**src/rtl/ks10_bus_arb_if.sv**
```systemverilog
// Signal bundle between the KS10 backplane arbiter, its three requesting
// masters (CPU, console, UBA DMA) and the memory/IO slave side.
interface ks10_bus_arb_if;
   logic        cpuREQI;
   logic [35:0] cpuADDRI;
   logic [35:0] cpuDATAI;
   logic        cpuACKO;
   logic        cslREQI;
   logic [35:0] cslADDRI;
   logic [35:0] cslDATAI;
   logic        cslACKO;
   logic        ubaREQI;
   logic [35:0] ubaADDRI;
   logic [35:0] ubaDATAI;
   logic        ubaACKO;
   logic        arbREQO;
   logic [35:0] arbADDRO;
   logic [35:0] arbDATAO;
   logic        arbACKI;
   logic [35:0] arbDATAI;
   logic [35:0] arbDATAR;
   logic [2:0]  arbGNT;
   logic        arbTIMEOUT;

   // Arbiter side of the bundle.
   modport slave (
      input  cpuREQI, cpuADDRI, cpuDATAI,
      input  cslREQI, cslADDRI, cslDATAI,
      input  ubaREQI, ubaADDRI, ubaDATAI,
      input  arbACKI, arbDATAI,
      output cpuACKO, cslACKO, ubaACKO,
      output arbREQO, arbADDRO, arbDATAO, arbDATAR, arbGNT, arbTIMEOUT
   );

   // Environment side: requesting masters plus the responding slave.
   modport master (
      output cpuREQI, cpuADDRI, cpuDATAI,
      output cslREQI, cslADDRI, cslDATAI,
      output ubaREQI, ubaADDRI, ubaDATAI,
      output arbACKI, arbDATAI,
      input  cpuACKO, cslACKO, ubaACKO,
      input  arbREQO, arbADDRO, arbDATAO, arbDATAR, arbGNT, arbTIMEOUT
   );
endinterface

```
**src/rtl/ks10_bus_arb.sv**
```systemverilog
// KS10 backplane arbiter: round-robin grant among CPU, UBA and console,
// forwards the granted cycle to the slaves and times out unanswered cycles.
module ks10_bus_arb #(
   parameter int unsigned TIMEOUT = 127,
   parameter int unsigned CNTW    = 7
) (
   input logic           clk,
   input logic           rst,
   ks10_bus_arb_if.slave bus
);

   typedef enum logic [1:0] {IDLE, BUSY, DONE} state_t;
   typedef enum logic [1:0] {M_CPU, M_UBA, M_CSL} master_t;

   state_t          state, stateNxt;
   master_t         last, lastNxt;
   logic [CNTW-1:0] cnt, cntNxt;
   logic            reqR, reqNxt;
   logic [2:0]      gntR, gntNxt;
   logic [2:0]      ackR, ackNxt;
   logic            tmoR, tmoNxt;
   logic [35:0]     addrR, addrNxt;
   logic [35:0]     dataR, dataNxt;
   logic [35:0]     datarR, datarNxt;
   logic [2:0]      reqVec;
   logic [2:0]      winOh;
   logic            grantedReq;

   // Bit positions match arbGNT: {csl,uba,cpu}.
   assign reqVec     = {bus.cslREQI, bus.ubaREQI, bus.cpuREQI};
   assign grantedReq = |(reqVec & gntR);

   // The master following the last granted one has highest priority.
   always_comb begin
      winOh = '0;
      case (last)
         M_CPU:   winOh = reqVec[1] ? 3'b010 : reqVec[2] ? 3'b100 :
                          reqVec[0] ? 3'b001 : 3'b000;
         M_UBA:   winOh = reqVec[2] ? 3'b100 : reqVec[0] ? 3'b001 :
                          reqVec[1] ? 3'b010 : 3'b000;
         default: winOh = reqVec[0] ? 3'b001 : reqVec[1] ? 3'b010 :
                          reqVec[2] ? 3'b100 : 3'b000;
      endcase
   end

   always_comb begin
      stateNxt = state;
      lastNxt  = last;
      cntNxt   = cnt;
      reqNxt   = reqR;
      gntNxt   = gntR;
      ackNxt   = '0;
      tmoNxt   = 1'b0;
      addrNxt  = addrR;
      dataNxt  = dataR;
      datarNxt = datarR;
      case (state)
         IDLE: begin
            if (|winOh) begin
               gntNxt   = winOh;
               reqNxt   = 1'b1;
               cntNxt   = '0;
               stateNxt = BUSY;
               case (winOh)
                  3'b001: begin
                     addrNxt = bus.cpuADDRI;
                     dataNxt = bus.cpuDATAI;
                  end
                  3'b010: begin
                     addrNxt = bus.ubaADDRI;
                     dataNxt = bus.ubaDATAI;
                  end
                  default: begin
                     addrNxt = bus.cslADDRI;
                     dataNxt = bus.cslDATAI;
                  end
               endcase
            end
         end
         BUSY: begin
            cntNxt = cnt + 1'b1;
            // A slave ack takes precedence over a coincident timeout.
            if (bus.arbACKI) begin
               datarNxt = bus.arbDATAI;
               ackNxt   = gntR;
               reqNxt   = 1'b0;
               stateNxt = DONE;
            end else if (cnt == CNTW'(TIMEOUT)) begin
               datarNxt = '0;
               ackNxt   = gntR;
               tmoNxt   = 1'b1;
               reqNxt   = 1'b0;
               stateNxt = DONE;
            end
         end
         DONE: begin
            if (!grantedReq) begin
               gntNxt   = '0;
               lastNxt  = gntR[0] ? M_CPU : gntR[1] ? M_UBA : M_CSL;
               stateNxt = IDLE;
            end
         end
         default: stateNxt = IDLE;
      endcase
   end

   always_ff @(posedge clk) begin
      if (rst) begin
         state  <= IDLE;
         last   <= M_CSL;
         cnt    <= '0;
         reqR   <= 1'b0;
         gntR   <= '0;
         ackR   <= '0;
         tmoR   <= 1'b0;
         addrR  <= '0;
         dataR  <= '0;
         datarR <= '0;
      end else begin
         state  <= stateNxt;
         last   <= lastNxt;
         cnt    <= cntNxt;
         reqR   <= reqNxt;
         gntR   <= gntNxt;
         ackR   <= ackNxt;
         tmoR   <= tmoNxt;
         addrR  <= addrNxt;
         dataR  <= dataNxt;
         datarR <= datarNxt;
      end
   end

   assign bus.cpuACKO    = ackR[0];
   assign bus.ubaACKO    = ackR[1];
   assign bus.cslACKO    = ackR[2];
   assign bus.arbREQO    = reqR;
   assign bus.arbADDRO   = addrR;
   assign bus.arbDATAO   = dataR;
   assign bus.arbDATAR   = datarR;
   assign bus.arbGNT     = gntR;
   assign bus.arbTIMEOUT = tmoR;

endmodule

```
**src/flat_wrapper.sv**
```systemverilog
// flat-port wrapper written by rule: the top's interface ports become plain ports
module ks10_bus_arb_flat 
#(
   parameter int unsigned TIMEOUT = 127,
   parameter int unsigned CNTW    = 7
)
  (clk, rst, bus_cpuREQI, bus_cpuADDRI, bus_cpuDATAI, bus_cslREQI, bus_cslADDRI, bus_cslDATAI, bus_ubaREQI, bus_ubaADDRI, bus_ubaDATAI, bus_arbACKI, bus_arbDATAI, bus_cpuACKO, bus_cslACKO, bus_ubaACKO, bus_arbREQO, bus_arbADDRO, bus_arbDATAO, bus_arbDATAR, bus_arbGNT, bus_arbTIMEOUT);
  ks10_bus_arb_if bus_i ();
  input logic clk;
  input logic rst;
  input wire logic [$bits(bus_i.cpuREQI)-1:0] bus_cpuREQI;
  input wire logic [$bits(bus_i.cpuADDRI)-1:0] bus_cpuADDRI;
  input wire logic [$bits(bus_i.cpuDATAI)-1:0] bus_cpuDATAI;
  input wire logic [$bits(bus_i.cslREQI)-1:0] bus_cslREQI;
  input wire logic [$bits(bus_i.cslADDRI)-1:0] bus_cslADDRI;
  input wire logic [$bits(bus_i.cslDATAI)-1:0] bus_cslDATAI;
  input wire logic [$bits(bus_i.ubaREQI)-1:0] bus_ubaREQI;
  input wire logic [$bits(bus_i.ubaADDRI)-1:0] bus_ubaADDRI;
  input wire logic [$bits(bus_i.ubaDATAI)-1:0] bus_ubaDATAI;
  input wire logic [$bits(bus_i.arbACKI)-1:0] bus_arbACKI;
  input wire logic [$bits(bus_i.arbDATAI)-1:0] bus_arbDATAI;
  output wire logic [$bits(bus_i.cpuACKO)-1:0] bus_cpuACKO;
  output wire logic [$bits(bus_i.cslACKO)-1:0] bus_cslACKO;
  output wire logic [$bits(bus_i.ubaACKO)-1:0] bus_ubaACKO;
  output wire logic [$bits(bus_i.arbREQO)-1:0] bus_arbREQO;
  output wire logic [$bits(bus_i.arbADDRO)-1:0] bus_arbADDRO;
  output wire logic [$bits(bus_i.arbDATAO)-1:0] bus_arbDATAO;
  output wire logic [$bits(bus_i.arbDATAR)-1:0] bus_arbDATAR;
  output wire logic [$bits(bus_i.arbGNT)-1:0] bus_arbGNT;
  output wire logic [$bits(bus_i.arbTIMEOUT)-1:0] bus_arbTIMEOUT;
  assign bus_i.cpuREQI = bus_cpuREQI;
  assign bus_i.cpuADDRI = bus_cpuADDRI;
  assign bus_i.cpuDATAI = bus_cpuDATAI;
  assign bus_i.cslREQI = bus_cslREQI;
  assign bus_i.cslADDRI = bus_cslADDRI;
  assign bus_i.cslDATAI = bus_cslDATAI;
  assign bus_i.ubaREQI = bus_ubaREQI;
  assign bus_i.ubaADDRI = bus_ubaADDRI;
  assign bus_i.ubaDATAI = bus_ubaDATAI;
  assign bus_i.arbACKI = bus_arbACKI;
  assign bus_i.arbDATAI = bus_arbDATAI;
  assign bus_cpuACKO = bus_i.cpuACKO;
  assign bus_cslACKO = bus_i.cslACKO;
  assign bus_ubaACKO = bus_i.ubaACKO;
  assign bus_arbREQO = bus_i.arbREQO;
  assign bus_arbADDRO = bus_i.arbADDRO;
  assign bus_arbDATAO = bus_i.arbDATAO;
  assign bus_arbDATAR = bus_i.arbDATAR;
  assign bus_arbGNT = bus_i.arbGNT;
  assign bus_arbTIMEOUT = bus_i.arbTIMEOUT;
  ks10_bus_arb #(.TIMEOUT(TIMEOUT), .CNTW(CNTW)) u_core (.clk(clk), .rst(rst), .bus(bus_i));
endmodule
```
**config.mk**
```make
export PLATFORM = ihp-sg13g2
export DESIGN_NAME = ks10_bus_arb_flat
export DESIGN_NICKNAME = d
export VERILOG_FILES = /design/src/rtl/ks10_bus_arb_if.sv /design/src/rtl/ks10_bus_arb.sv /design/src/flat_wrapper.sv
export SDC_FILE = /design/constraint.sdc
export NUM_CORES = 1
export LEC_CHECK = 0
export BUFFER_PORTS_ARGS = -buffer_cell sg13g2_buf_2
export CAP_MARGIN = 20
export CORE_MARGIN = 22
export CORE_UTILIZATION = 45
export DETAILED_ROUTE_END_ITERATION = 7
export HOLD_SLACK_MARGIN = 0.05
export PLACE_DENSITY = 0.78
export SLEW_MARGIN = 0
export SYNTH_ARGS = -nofsm -noshare
export SYNTH_HDL_FRONTEND = slang
export SYNTH_SLANG_ARGS = --single-unit
```
**constraint.sdc**
```tcl
create_clock -name clk -period 2.65 [get_ports clk]
set_input_delay 0.1325 -clock clk [delete_from_list [all_inputs] [get_ports clk]]
set_output_delay 0.1325 -clock clk [all_outputs]
set_load 0.02 [all_outputs]
```
==> key figures, run 1 <==
Run status
  – Result of the run: finished with violations
  – Violations in the final reports: max-fanout violations

Drt
  – Total number of vias: 8754
  – Number of iterations in the first detailed-routing pass: 5
  – Routed Metal2 length: 23.1 mm
  – Per-cell routed wire length: 31.2 µm
  – Remaining routing DRC violations: 0
  – Metal4 WL post-DR: 3.40 mm
  – Routed wl Metal3: 20.3 mm
  – Via density: roughly 5.8
  – Max layer used: Metal5
  – Number of violations reported at the end of detailed-routing iteration 0: approximately 760
  – Remaining antenna violation count: 0
  – Sum of routed wire length over all layers: 47.0 mm

Worst hold path
  – Hold_sp: bus_cslADDRI[9]
  – Number of cells on the worst hold path: 3
  – Min-delay worst type: input pin to flop
  – Min-Delay Endpoint: u_core.bus.arbADDRO[9]

Job
  – Reported max-cap violation count: 0

Clock tree
  – Count of H-tree levels built during CTS: 5
  – TritonCTS clock tree: done
  – Largest buffer count on any clock path: 3
  – Num Clock Sinks: 127
  – Clock-pin slew reported for the worst setup and hold paths after clock tree synthesis: approximately 20 ps
  – Number of buffers added by the clock tree synthesis step: 49
  – Clock root buffer: sg13g2_buf_8
  – Worst skew pair latency: 370 ps

Synth
  – Count of synthesis-stage warnings from yosys: 1
  – Number of synthesized register bits: 127
  – Mapped Cells: 756
  – Synthesized area divided by synthesized cell count: around 16 µm²
  – Unique masters post-synth: 32
  – Summed instance area of the synthesized netlist: roughly 12000 µm²
  – Share of the yosys chip area belonging to registers: ~50%
  – Main synth FF type: sg13g2_dfrbpq_1

Power
  – Clock network fraction of design power: 39.0%
  – Relative contribution of sequential cells to total power: 44.3%
  – Internal power component: 5140 µW
  – Worst VDD drop: 5.93 mV
  – Switching pwr: ~1400 µW
  – Combinational Power Share: 16.7%
  – Total power draw: 6500 µW
  – Net switching share of the total power: between 20% and 30%
  – P per Cell Area: 311 nW/µm²
  – Pleak: 0.608 µW

Placement
  – Final RePlAce weighted congestion: 0.662
  – Number of port buffers: approximately 370
  – DPL Wire Length: roughly 32 mm

Worst setup path
  – Reg-to-reg endpoint: u_core.bus.arbDATAO[15]
  – Worst Path Max Fanout: 8
  – Worst EP arrival: 2710 ps
  – Cell-by-cell trace of the critical path: dlygate4sd3_1 > buf_2 > nand2b_1 > o21ai_1 > buf_1 > buf_1 > buf_2 > a221oi_1 > dlygate4sd3_1 > a21oi_1 > dlygate4sd3_1
  – Slowest stage cell, crit path: sg13g2_o21ai_1
  – Path depth of the worst reg2reg path: 9
  – Critical Path Source: bus_cslREQI
  – Kind of end point of the critical path: flop
  – Kind of launch point of the worst setup path: input pin
  – Data required, critical path: 2890 ps
  – Worst Setup Path Type: input pin to flop
  – Reg-to-reg critical path startpoint: u_core.last[1]
  – Internal reg-to-reg setup slack: between 200 and 250 ps
  – Most frequent CP cell: sg13g2_dlygate4sd3_1
  – Maximum cell stage delay along the critical path: 470 ps

Timing
  – Largest clock skew in the final design: 9.14 ps
  – Final period util: 92.9%
  – Worst relative slew slack: 77.1%
  – Final setup fails: 0
  – Setup repair after global routing missed its margin: false
  – Max-slew violations: 0
  – Pins over their fanout limit: 1
  – Fmax: between 400 and 500 MHz
  – Transition time at the pin with the least slew margin: 575 ps
  – Final hold violation count: 0
  – Setup tns final: 0 ps
  – Min Tclk post-route: 2460 ps

Die
  – Site Rows: 43
  – Starting utilization of the core area: 46.1%
  – Area of the die: 44200 µm²
  – Core ar.: 27000 µm²
  – Tap Cells: 0
  – Count of pins on the block boundary: 374
  – Horizontal die dimension: 210 µm
  – DIE HEIGHT: about 210 µm

Cells and area
  – Net count reported at finish: 1766
  – Layout overhead on the synthesized area: 67.8%
  – Final design utilization: between 70% and 80%
  – Filler cell count in the final layout: 997
  – Fraction of layout cells with a size suffix above 1: around 29%
  – Antenna diode count: 0

Global route
  – Number of antenna violations at the first check in global routing: 0
  – Number of global-route vias before repair: 9011
  – Total global-route track usage: 14.0%
  – Total congestion overflow: 0
  – Maximum number of pins on one net before global-route repair: 17
  – Global-route wire length before repair: 69.2 mm
[cell usage in the layout, fill, tap and decap left out, drive strengths merged, types with 7 or more instances in the layout]
| master | netlist | layout |
|---|---|---|
| and2 | 7 | 7 |
| nor3 | 7 | 7 |
| a221oi | 72 | 72 |
| dlygate4sd3 | 0 | 186 |
| nand2 | 44 | 44 |
| inv | 76 | 77 |
| tiehi | 1 | 127 |
| a21oi | 117 | 117 |
| or2 | 74 | 74 |
| o21ai | 116 | 116 |
| buf | 74 | 512 |
| dfrbpq | 127 | 127 |
| nor2 | 13 | 13 |
[logic make-up (layout without fill, tap and decap cells)]
| group | after synthesis | after routing | synth area share (%) |
|---|---|---|---|
| simple gates | 168 | 168 | 12.0 |
| xor+xnor | 3 | 3 | 0.350 |
| buf+inv | 150 | 775 | 12.0 |
| other cells | 1 | 127 | 0.0584 |
| flops | 127 | 127 | 50.0 |
| compound gates | 307 | 307 | 25.6 |
[sequential cells by signal, summed over array words and instances (netlist names)]
signal / cells
u_core.ackR: 3
u_core.bus.arbADDRO: 36
u_core.bus.arbDATAO: 36
u_core.bus.arbDATAR: 36
u_core.bus.arbGNT: 3
u_core.bus.arbREQO: 1
u_core.bus.arbTIMEOUT: 1
u_core.cnt: 7
u_core.last: 2
u_core.state: 2
[metal layers]
metal / GRT usage [%] / vias up
Metal1: - / 4126
Metal2: 35.5 / 4156
Metal3: 21.3 / 462
Metal4: 1.14 / 10
Metal5: 0 / -
[power groups by stage]
| stage | clock [µW] | combinational (µW) | sequential [µW] |
|---|---|---|---|
| after floorplan | 0 | 381 | 2970 |
| after global placement | 0 | 764 | 2890 |
| after detailed placement | 0 | 771 | 2890 |
| after CTS | 2540 | 1030 | 2870 |
| after global routing | 2650 | 1160 | 2890 |
| final | 2540 | 1080 | 2880 |
[cell usage after synthesis, types with 7 or more instances]
cell / count / area [µm²]
sg13g2_buf_2: 13 / 118
sg13g2_nor2_1: 12 / 87.1
sg13g2_nand2_1: 43 / 312
sg13g2_or2_1: 74 / 671
sg13g2_and2_1: 7 / 63.5
sg13g2_buf_8: 22 / 519
sg13g2_inv_1: 76 / 414
sg13g2_o21ai_1: 116 / 1050
sg13g2_a221oi_1: 72 / 1050
sg13g2_buf_1: 22 / 160
sg13g2_dfrbpq_1: 127 / 6220
sg13g2_buf_4: 16 / 232
sg13g2_a21oi_1: 116 / 1050
[critical path, delay by kind of cell]
family,cells,cell delay [ps]
AO/OA/AOI/OAI,3,620
AND/OR/NAND/NOR,1,90
buffers and inverters,7,1850
[how the worst max path moves through the flow]
stage / to / slack [ps] / cells after the start
after detailed placement: u_core.bus.arbDATAO[17] / 1010 / 8
after CTS: u_core.bus.arbDATAO[15] / 260 / 11
after global routing: u_core.bus.arbDATAO[15] / 90 / 11
after floorplan: u_core.bus.arbDATAR[28] / 1700 / 7
final: u_core.bus.arbDATAO[15] / 190 / 11
after global placement: u_core.bus.arbDATAO[13] / 1070 / 8
[stage by stage]
step	hold WS, ps	area, µm²	std cells	worst slack (ps)
floorplan	193	13300	882	1700
global placement	292	16300	1271	1070
detailed placement	299	16300	1271	1010
CTS	59.4	20900	1507	263
global route	79.3	20900	1507	88.5
finish	85.0	20900	1507	188
[timing repair]
action	4_1_cts	5_1_grt
gates resized for setup	0	0
endpoints found under the hold margin	111	0
hold buffers	186	0
setup buffers	0	0
[final cells by class]
class                           count  area (µm²)  share of cell area (%)
Clock buffer                       49        1500                    7.21
Clock inverter                      1        5.44                  0.0261
Inverter                           76         414                    1.98
Multi-Input combinational cell    478        4720                    22.6
Sequential cell                   127        6220                    29.8
Tie cell                          127         922                    4.42
Timing Repair Buffer              649        7080                    33.9
Power figures use the tool's default switching activity.
==> run 2: changes to the inputs <==
- PLACE_DENSITY: 0.78 -> 0.74
==> run 2 against run 1 <==
Compared with the run above:
- the flow still finishes with violations (max-fanout violations)
- non-clock buffer count is 2 higher
- global-route usage decreased by 0.92 points
- cell count rose by 0.13%
- setup slack better by 440 ps
- first-iteration DRC count is 15% lower
- clock skew is essentially flat
- final area hardly changed
- clock power barely moved
- utilization up 0.067 points
- maximum frequency is 22% higher
==> key figures, run 2 (synthesis results as in run 1) <==
Drt
  – Remaining routing DRC violations: 0 (unchanged)
  – Per-cell routed wire length: 29.5 µm (-5.3%)
  – Number of iterations in the first detailed-routing pass: 5 (unchanged)
  – Sum of routed wire length over all layers: 44.5 mm (-5.2%)
  – Via density: 5.65 (-2.7%)
  – Number of violations reported at the end of detailed-routing iteration 0: 647 (-15%)
  – Total number of vias: 8532 (-2.5%)
  – Remaining antenna violation count: 0 (unchanged)

Worst setup path
  – Worst Setup Path Type: input pin to flop
  – Kind of end point of the critical path: flop
  – Path depth of the worst reg2reg path: 7 (-2)
  – Reg-to-reg critical path startpoint: u_core.last[1]
  – Kind of launch point of the worst setup path: input pin
  – Worst EP arrival: 2270 ps (-440 ps)
  – Reg-to-reg endpoint: u_core.bus.arbDATAO[11]
  – Data required, critical path: 2890 ps (about the same)
  – Internal reg-to-reg setup slack: 660 ps (+440 ps)
  – Worst Path Max Fanout: 8 (unchanged)

Placement
  – Final RePlAce weighted congestion: 0.662 (about the same)
  – Pre-CTS setup slack: 1090 ps (+87.7 ps)
  – Number of port buffers: 373 (unchanged)
  – DPL Wire Length: 31.3 mm (-1.8%)
  – Instance count after placement with tap cells included: 1273 (+0.16%)

Worst hold path
  – Min-delay worst type: input pin to flop
  – Min-Delay Endpoint: u_core.state[1]
  – Hold_sp: bus_ubaREQI
  – Number of cells on the worst hold path: 5 (+2)

Global route
  – Number of antenna violations at the first check in global routing: 0 (unchanged)
  – Global-route wire length before repair: 64.7 mm (-6.6%)
  – Maximum number of pins on one net before global-route repair: 17 (unchanged)
  – Total global-route track usage: 13.1% (-0.92 points)
  – Total congestion overflow: 0 (unchanged)
  – Number of global-route vias before repair: 8665 (-3.8%)

Die
  – Area of the die: 44200 µm² (unchanged)
  – Horizontal die dimension: 210 µm (unchanged)
  – Tap Cells: 0 (unchanged)
  – Count of pins on the block boundary: 374 (unchanged)
  – DIE HEIGHT: 210 µm (unchanged)
  – Site Rows: 43 (unchanged)
  – Core ar.: 27000 µm² (unchanged)
  – Starting utilization of the core area: 46.1% (unchanged)

Clock tree
  – Number of buffers added by the clock tree synthesis step: 49 (unchanged)
  – Count of cells resized by post-cts repair: 0 (unchanged)
  – Worst skew pair latency: 370 ps (about the same)
  – Count of H-tree levels built during CTS: 5 (unchanged)
  – Largest buffer count on any clock path: 3 (unchanged)
  – Num Clock Sinks: 127 (unchanged)
  – TritonCTS clock tree: done
  – Clock root buffer: sg13g2_buf_8
  – Clock-pin slew reported for the worst setup and hold paths after clock tree synthesis: 20 ps (about the same)

Run status
  – Result of the run: finished with violations
  – Violations in the final reports: max-fanout violations

Cells and area
  – Fraction of layout cells with a size suffix above 1: 28.8% (+0.095 points)
  – Net count reported at finish: 1768 (+0.11%)
  – Layout overhead on the synthesized area: 67.9% (about the same)
  – Non-Filler Instances: 1509 (+0.13%)
  – Most frequent standard cell in the layout excluding fill and tap cells: sg13g2_buf_2
  – Commonest non-fill, non-tap cells in the layout: sg13g2_buf_2, sg13g2_dlygate4sd3_1, sg13g2_dfrbpq_1, sg13g2_tiehi
  – Antenna diode count: 0 (unchanged)

Timing
  – Final hold violation count: 0 (unchanged)
  – Min Tclk post-route: 2020 ps (-438 ps)
  – Setup tns final: 0 ps (unchanged)
  – Pins over their fanout limit: 1 (unchanged)
  – Worst relative slew slack: 80.5% (+3.4 points)
  – Transition time at the pin with the least slew margin: 489 ps (-85.7 ps)
  – Fin worst setup slack: 626 ps (+438 ps)
  – Largest clock skew in the final design: 8.72 ps (-0.413 ps)
  – Fmax: 494 MHz (+22%)
  – Final setup fails: 0 (unchanged)
  – Max-slew violations: 0 (unchanged)
  – Final period util: 76.4% (-17 points)
  – Setup repair after global routing missed its margin: false

Power
  – Pleak: 0.597 µW (-1.9%)
  – P per Cell Area: 309 nW/µm² (-0.77%)
  – Worst VDD drop: 8.53 mV (+44%)
  – Total power draw: 6450 µW (-0.68%)

Job
  – Reported max-cap violation count: 0 (unchanged)
## run 2: how the worst max path moves through the flow
stage	slack, ps	from	to
after floorplan	1700	u_core.cnt[2]	u_core.bus.arbDATAR[28]
after global placement	1160	bus_cslREQI	u_core.bus.arbDATAO[9]
after detailed placement	1090	bus_cslREQI	u_core.bus.arbDATAO[16]
after CTS	710	bus_cslREQI	u_core.bus.arbDATAO[16]
after global routing	520	bus_cslREQI	u_core.bus.arbDATAO[11]
final	630	bus_cslREQI	u_core.bus.arbDATAO[11]
## run 2: through the flow
stage	util, %	hold WS [ps]	instance area [µm²]
finish	77.3	173	20900
global route	77.3	159	20900
CTS	77.3	135	20900
detailed placement	60.5	285	16300
global placement	60.5	280	16300
floorplan	-	193	13300
## run 2: timing repair
item / in CTS / in global routing
endpoints found under the hold margin: 115 / 0
setup endpoints to repair: 0 / 0
hold buffers: 186 / 0
setup buffers: 0 / 0
## run 2: worst max-delay path, stage by stage
cell and delay, ps:
sg13g2_dlygate4sd3_1 370, sg13g2_buf_2 130, sg13g2_nand2b_1 100, sg13g2_o21ai_1 410
sg13g2_buf_1 280, sg13g2_buf_1 220, sg13g2_a221oi_1 130, sg13g2_a21oi_1 110
sg13g2_dlygate4sd3_1 380
## run 2: routing by layer
layer | wire length, µm | global-route usage (%)
Metal2 | 22200 | 32.4
Metal4 | 3060 | 1.59
Metal5 | 66 | 0
Metal3 | 19200 | 20.1
## run 2: final cells by class
cell class | instances | area [µm²]
Fill cell | 1042 | 6110
Multi-Input combinational cell | 478 | 4720
Sequential cell | 127 | 6220
Clock buffer | 49 | 1500
Inverter | 76 | 414
Tie cell | 127 | 922
Timing Repair Buffer | 651 | 7100
Clock inverter | 1 | 5.44
## run 2: report_power, final
group	internal [µW]	switching [µW]
Combinational	538	531
Sequential	2810	66.2
Clock	1790	721
==> run 3: changes to the inputs <==
- clock period: 2.65 -> 2 ns (I/O delays scaled with it)
==> run 3 against run 2 <==
Compared with the run above:
- the run still ends with max-fanout violations unresolved
- register-to-register slack worse by 520 ps
- first-iteration DRC count fell by 1.9%
- non-clock buffer count grew 14
- clock skew is 3.8 ps lower
- cell count up 0.93%
- global-route usage grew 0.28 points
- critical path type is now flop to flop
==> key figures, run 3 (synthesis results as in run 1) <==
Run status
  – Result of the run: finished with violations
  – Violations in the final reports: max-fanout violations

Timing
  – Final period util: 92.8%
  – Setup repair after global routing missed its margin: false
  – Worst relative slew slack: 87.8% (+7.3 points)
  – Largest clock skew in the final design: 4.88 ps (-3.85 ps)
  – Min Tclk post-route: 1860 ps
  – Final-layout worst hold slack: 111 ps (-62.4 ps)
  – Fin worst setup slack: 145 ps (-481 ps)
  – Fmax: 539 MHz
  – Pins over their fanout limit: 1 (unchanged)
  – Transition time at the pin with the least slew margin: 305 ps (-184 ps)
  – Final hold violation count: 0 (unchanged)
  – Setup tns final: 0 ps (unchanged)
  – Final setup fails: 0 (unchanged)
  – Max-slew violations: 0 (unchanged)

Worst setup path
  – Kind of launch point of the worst setup path: flop
  – Reg-to-reg endpoint: u_core.bus.arbADDRO[23]
  – Most frequent CP cell: sg13g2_buf_1
  – Slowest stage cell, crit path: sg13g2_dlygate4sd3_1
  – Internal reg-to-reg setup slack: 140 ps (-520 ps)
  – Data required, critical path: 2240 ps (-650 ps)
  – Worst EP arrival: 2100 ps (-170 ps)
  – Path depth of the worst reg2reg path: 8 (+1)
  – Maximum cell stage delay along the critical path: 400 ps (about the same)
  – Kind of end point of the critical path: flop
  – Worst Setup Path Type: flop to flop
  – Reg-to-reg critical path startpoint: u_core.state[1]
  – Worst Path Max Fanout: 8 (unchanged)
  – Cell-by-cell trace of the critical path: buf_1 > nor2_2 > nor2b_1 > buf_1 > buf_1 > o21ai_1 > a21oi_1 > dlygate4sd3_1

Cells and area
  – Layout overhead on the synthesized area: 68.8%
  – Most frequent standard cell in the layout excluding fill and tap cells: sg13g2_buf_2
  – Final design utilization: 77.8% (+0.42 points)
  – Antenna diode count: 0 (unchanged)
  – Non-Filler Instances: 1523 (+0.93%)
  – Commonest non-fill, non-tap cells in the layout: sg13g2_buf_2, sg13g2_dlygate4sd3_1, sg13g2_dfrbpq_1, sg13g2_tiehi
  – Fraction of layout cells with a size suffix above 1: 29.1% (+0.33 points)
  – Net count reported at finish: 1782 (+0.79%)

Drt
  – Number of violations reported at the end of detailed-routing iteration 0: 635 (-1.9%)
  – Remaining antenna violation count: 0 (unchanged)
  – Total number of vias: 8529 (-0.035%)
  – Sum of routed wire length over all layers: 45.3 mm (+1.7%)
  – Number of iterations in the first detailed-routing pass: 5 (unchanged)
  – Remaining routing DRC violations: 0 (unchanged)
  – Per-cell routed wire length: 29.7 µm (+0.81%)
  – Via density: 5.60 (-0.95%)

Die
  – Site Rows: 43 (unchanged)
  – Area of the die: 44200 µm² (unchanged)
  – Count of pins on the block boundary: 374 (unchanged)
  – Starting utilization of the core area: 46.1% (unchanged)
  – Core ar.: 27000 µm² (unchanged)
  – Horizontal die dimension: 210 µm (unchanged)
  – Tap Cells: 0 (unchanged)
  – DIE HEIGHT: 210 µm (unchanged)

Power
  – Internal power component: 6810 µW (+33%)
  – Worst VDD drop: 3.84 mV (-55%)
  – Net switching share of the total power: 20.5% (+0.035 points)
  – Relative contribution of sequential cells to total power: 44.5% (about the same)
  – Pleak: 0.595 µW (-0.38%)
  – Combinational Power Share: 16.7% (about the same)
  – Switching pwr: 1750 µW (+33%)
  – P per Cell Area: 408 nW/µm² (+32%)
  – Clock network fraction of design power: 38.7% (-0.2 points)

Global route
  – Global-route wire length before repair: 66.3 mm (+2.5%)
  – Total congestion overflow: 0 (unchanged)
  – Number of global-route vias before repair: 8713 (+0.55%)
  – Maximum number of pins on one net before global-route repair: 17 (unchanged)
  – Number of antenna violations at the first check in global routing: 0 (unchanged)
  – Total global-route track usage: 13.4% (+0.28 points)

Placement
  – Pre-CTS setup slack: 541 ps (-553 ps)
  – DPL Wire Length: 31.8 mm (+1.8%)
  – Number of port buffers: 373 (unchanged)
  – Final RePlAce weighted congestion: 0.655 (-1.1%)
  – Instance count after placement with tap cells included: 1281 (+0.63%)

Clock tree
  – Largest buffer count on any clock path: 3 (unchanged)
  – Worst skew pair latency: 370 ps (about the same)
  – Count of cells resized by post-cts repair: 0 (unchanged)
  – Clock-pin slew reported for the worst setup and hold paths after clock tree synthesis: 20 ps (about the same)
  – TritonCTS clock tree: done
  – Num Clock Sinks: 127 (unchanged)
  – Clock root buffer: sg13g2_buf_8
  – Count of H-tree levels built during CTS: 5 (unchanged)
  – Number of buffers added by the clock tree synthesis step: 49 (unchanged)

Worst hold path
  – Min-Delay Endpoint: u_core.bus.arbDATAR[20]
  – Min-delay worst type: input pin to flop
  – Number of cells on the worst hold path: 3 (-2)
  – Hold_sp: rst

Job
  – Reported max-cap violation count: 0 (unchanged)
==> run 3: stage by stage <==
step	area (µm²)	total power (µW)
3_5_place_dp	16400	4870
4_1_cts	20900	8510
3_3_place_gp	16400	4850
2_1_floorplan	13300	4440
6_report	21000	8560
5_1_grt	21000	8840
==> run 3: how the worst max path moves through the flow <==
| stage | from | to | slack [ps] | cells past startpoint |
|---|---|---|---|---|
| 3_5_place_dp | u_core.last[1] | u_core.bus.arbADDRO[22] | 540 | 6 |
| 4_1_cts | u_core.last[1] | u_core.bus.arbADDRO[22] | 180 | 7 |
| 6_report | u_core.state[1] | u_core.bus.arbADDRO[23] | 140 | 8 |
| 2_1_floorplan | u_core.cnt[2] | u_core.bus.arbDATAR[28] | 1050 | 7 |
| 3_3_place_gp | u_core.last[1] | u_core.bus.arbADDRO[3] | 580 | 6 |
| 5_1_grt | u_core.state[1] | u_core.bus.arbADDRO[23] | 5 | 8 |
==> run 3: worst max-delay path: cells and delay by family, from the launching register on <==
family | cells | cell delay (ps)
compound gates | 2 | 210
simple gates | 2 | 320
buf+inv | 4 | 1000
flops | 1 | 200
==> run 3: area by class of cell <==
type	instances	area, µm²
timing repair buffer	665	7210
sequential	127	6220
fill	1042	6000
multi-input combinational	478	4720
clock buffer	49	1500
tie	127	922
inverter	76	414
clock inverter	1	5.44
==> run 3: metal layers <==
metal   vias up  wire length, µm  GRT usage, %
Metal4        8             3110          1.73
Metal2     3947            22800          33.4
Metal1     4163                -             -
Metal5        -               14             0
Metal3      411            19400          20.2
==> run 3: timing repair <==
item,4_1_cts,5_1_grt
hold endpoints to repair,114,0
hold buffers,185,0
setup endpoints to repair,0,2
setup buffers,0,7
==> run 3: power by group through the flow <==
stage          Sequential [µW]  Clock, µW  Combinational [µW]
6_report                  3810       3320                1430
3_3_place_gp              3830          0                1030
3_5_place_dp              3830          0                1040
2_1_floorplan             3930          0                 504
5_1_grt                   3830       3470                1540
4_1_cts                   3810       3330                1370
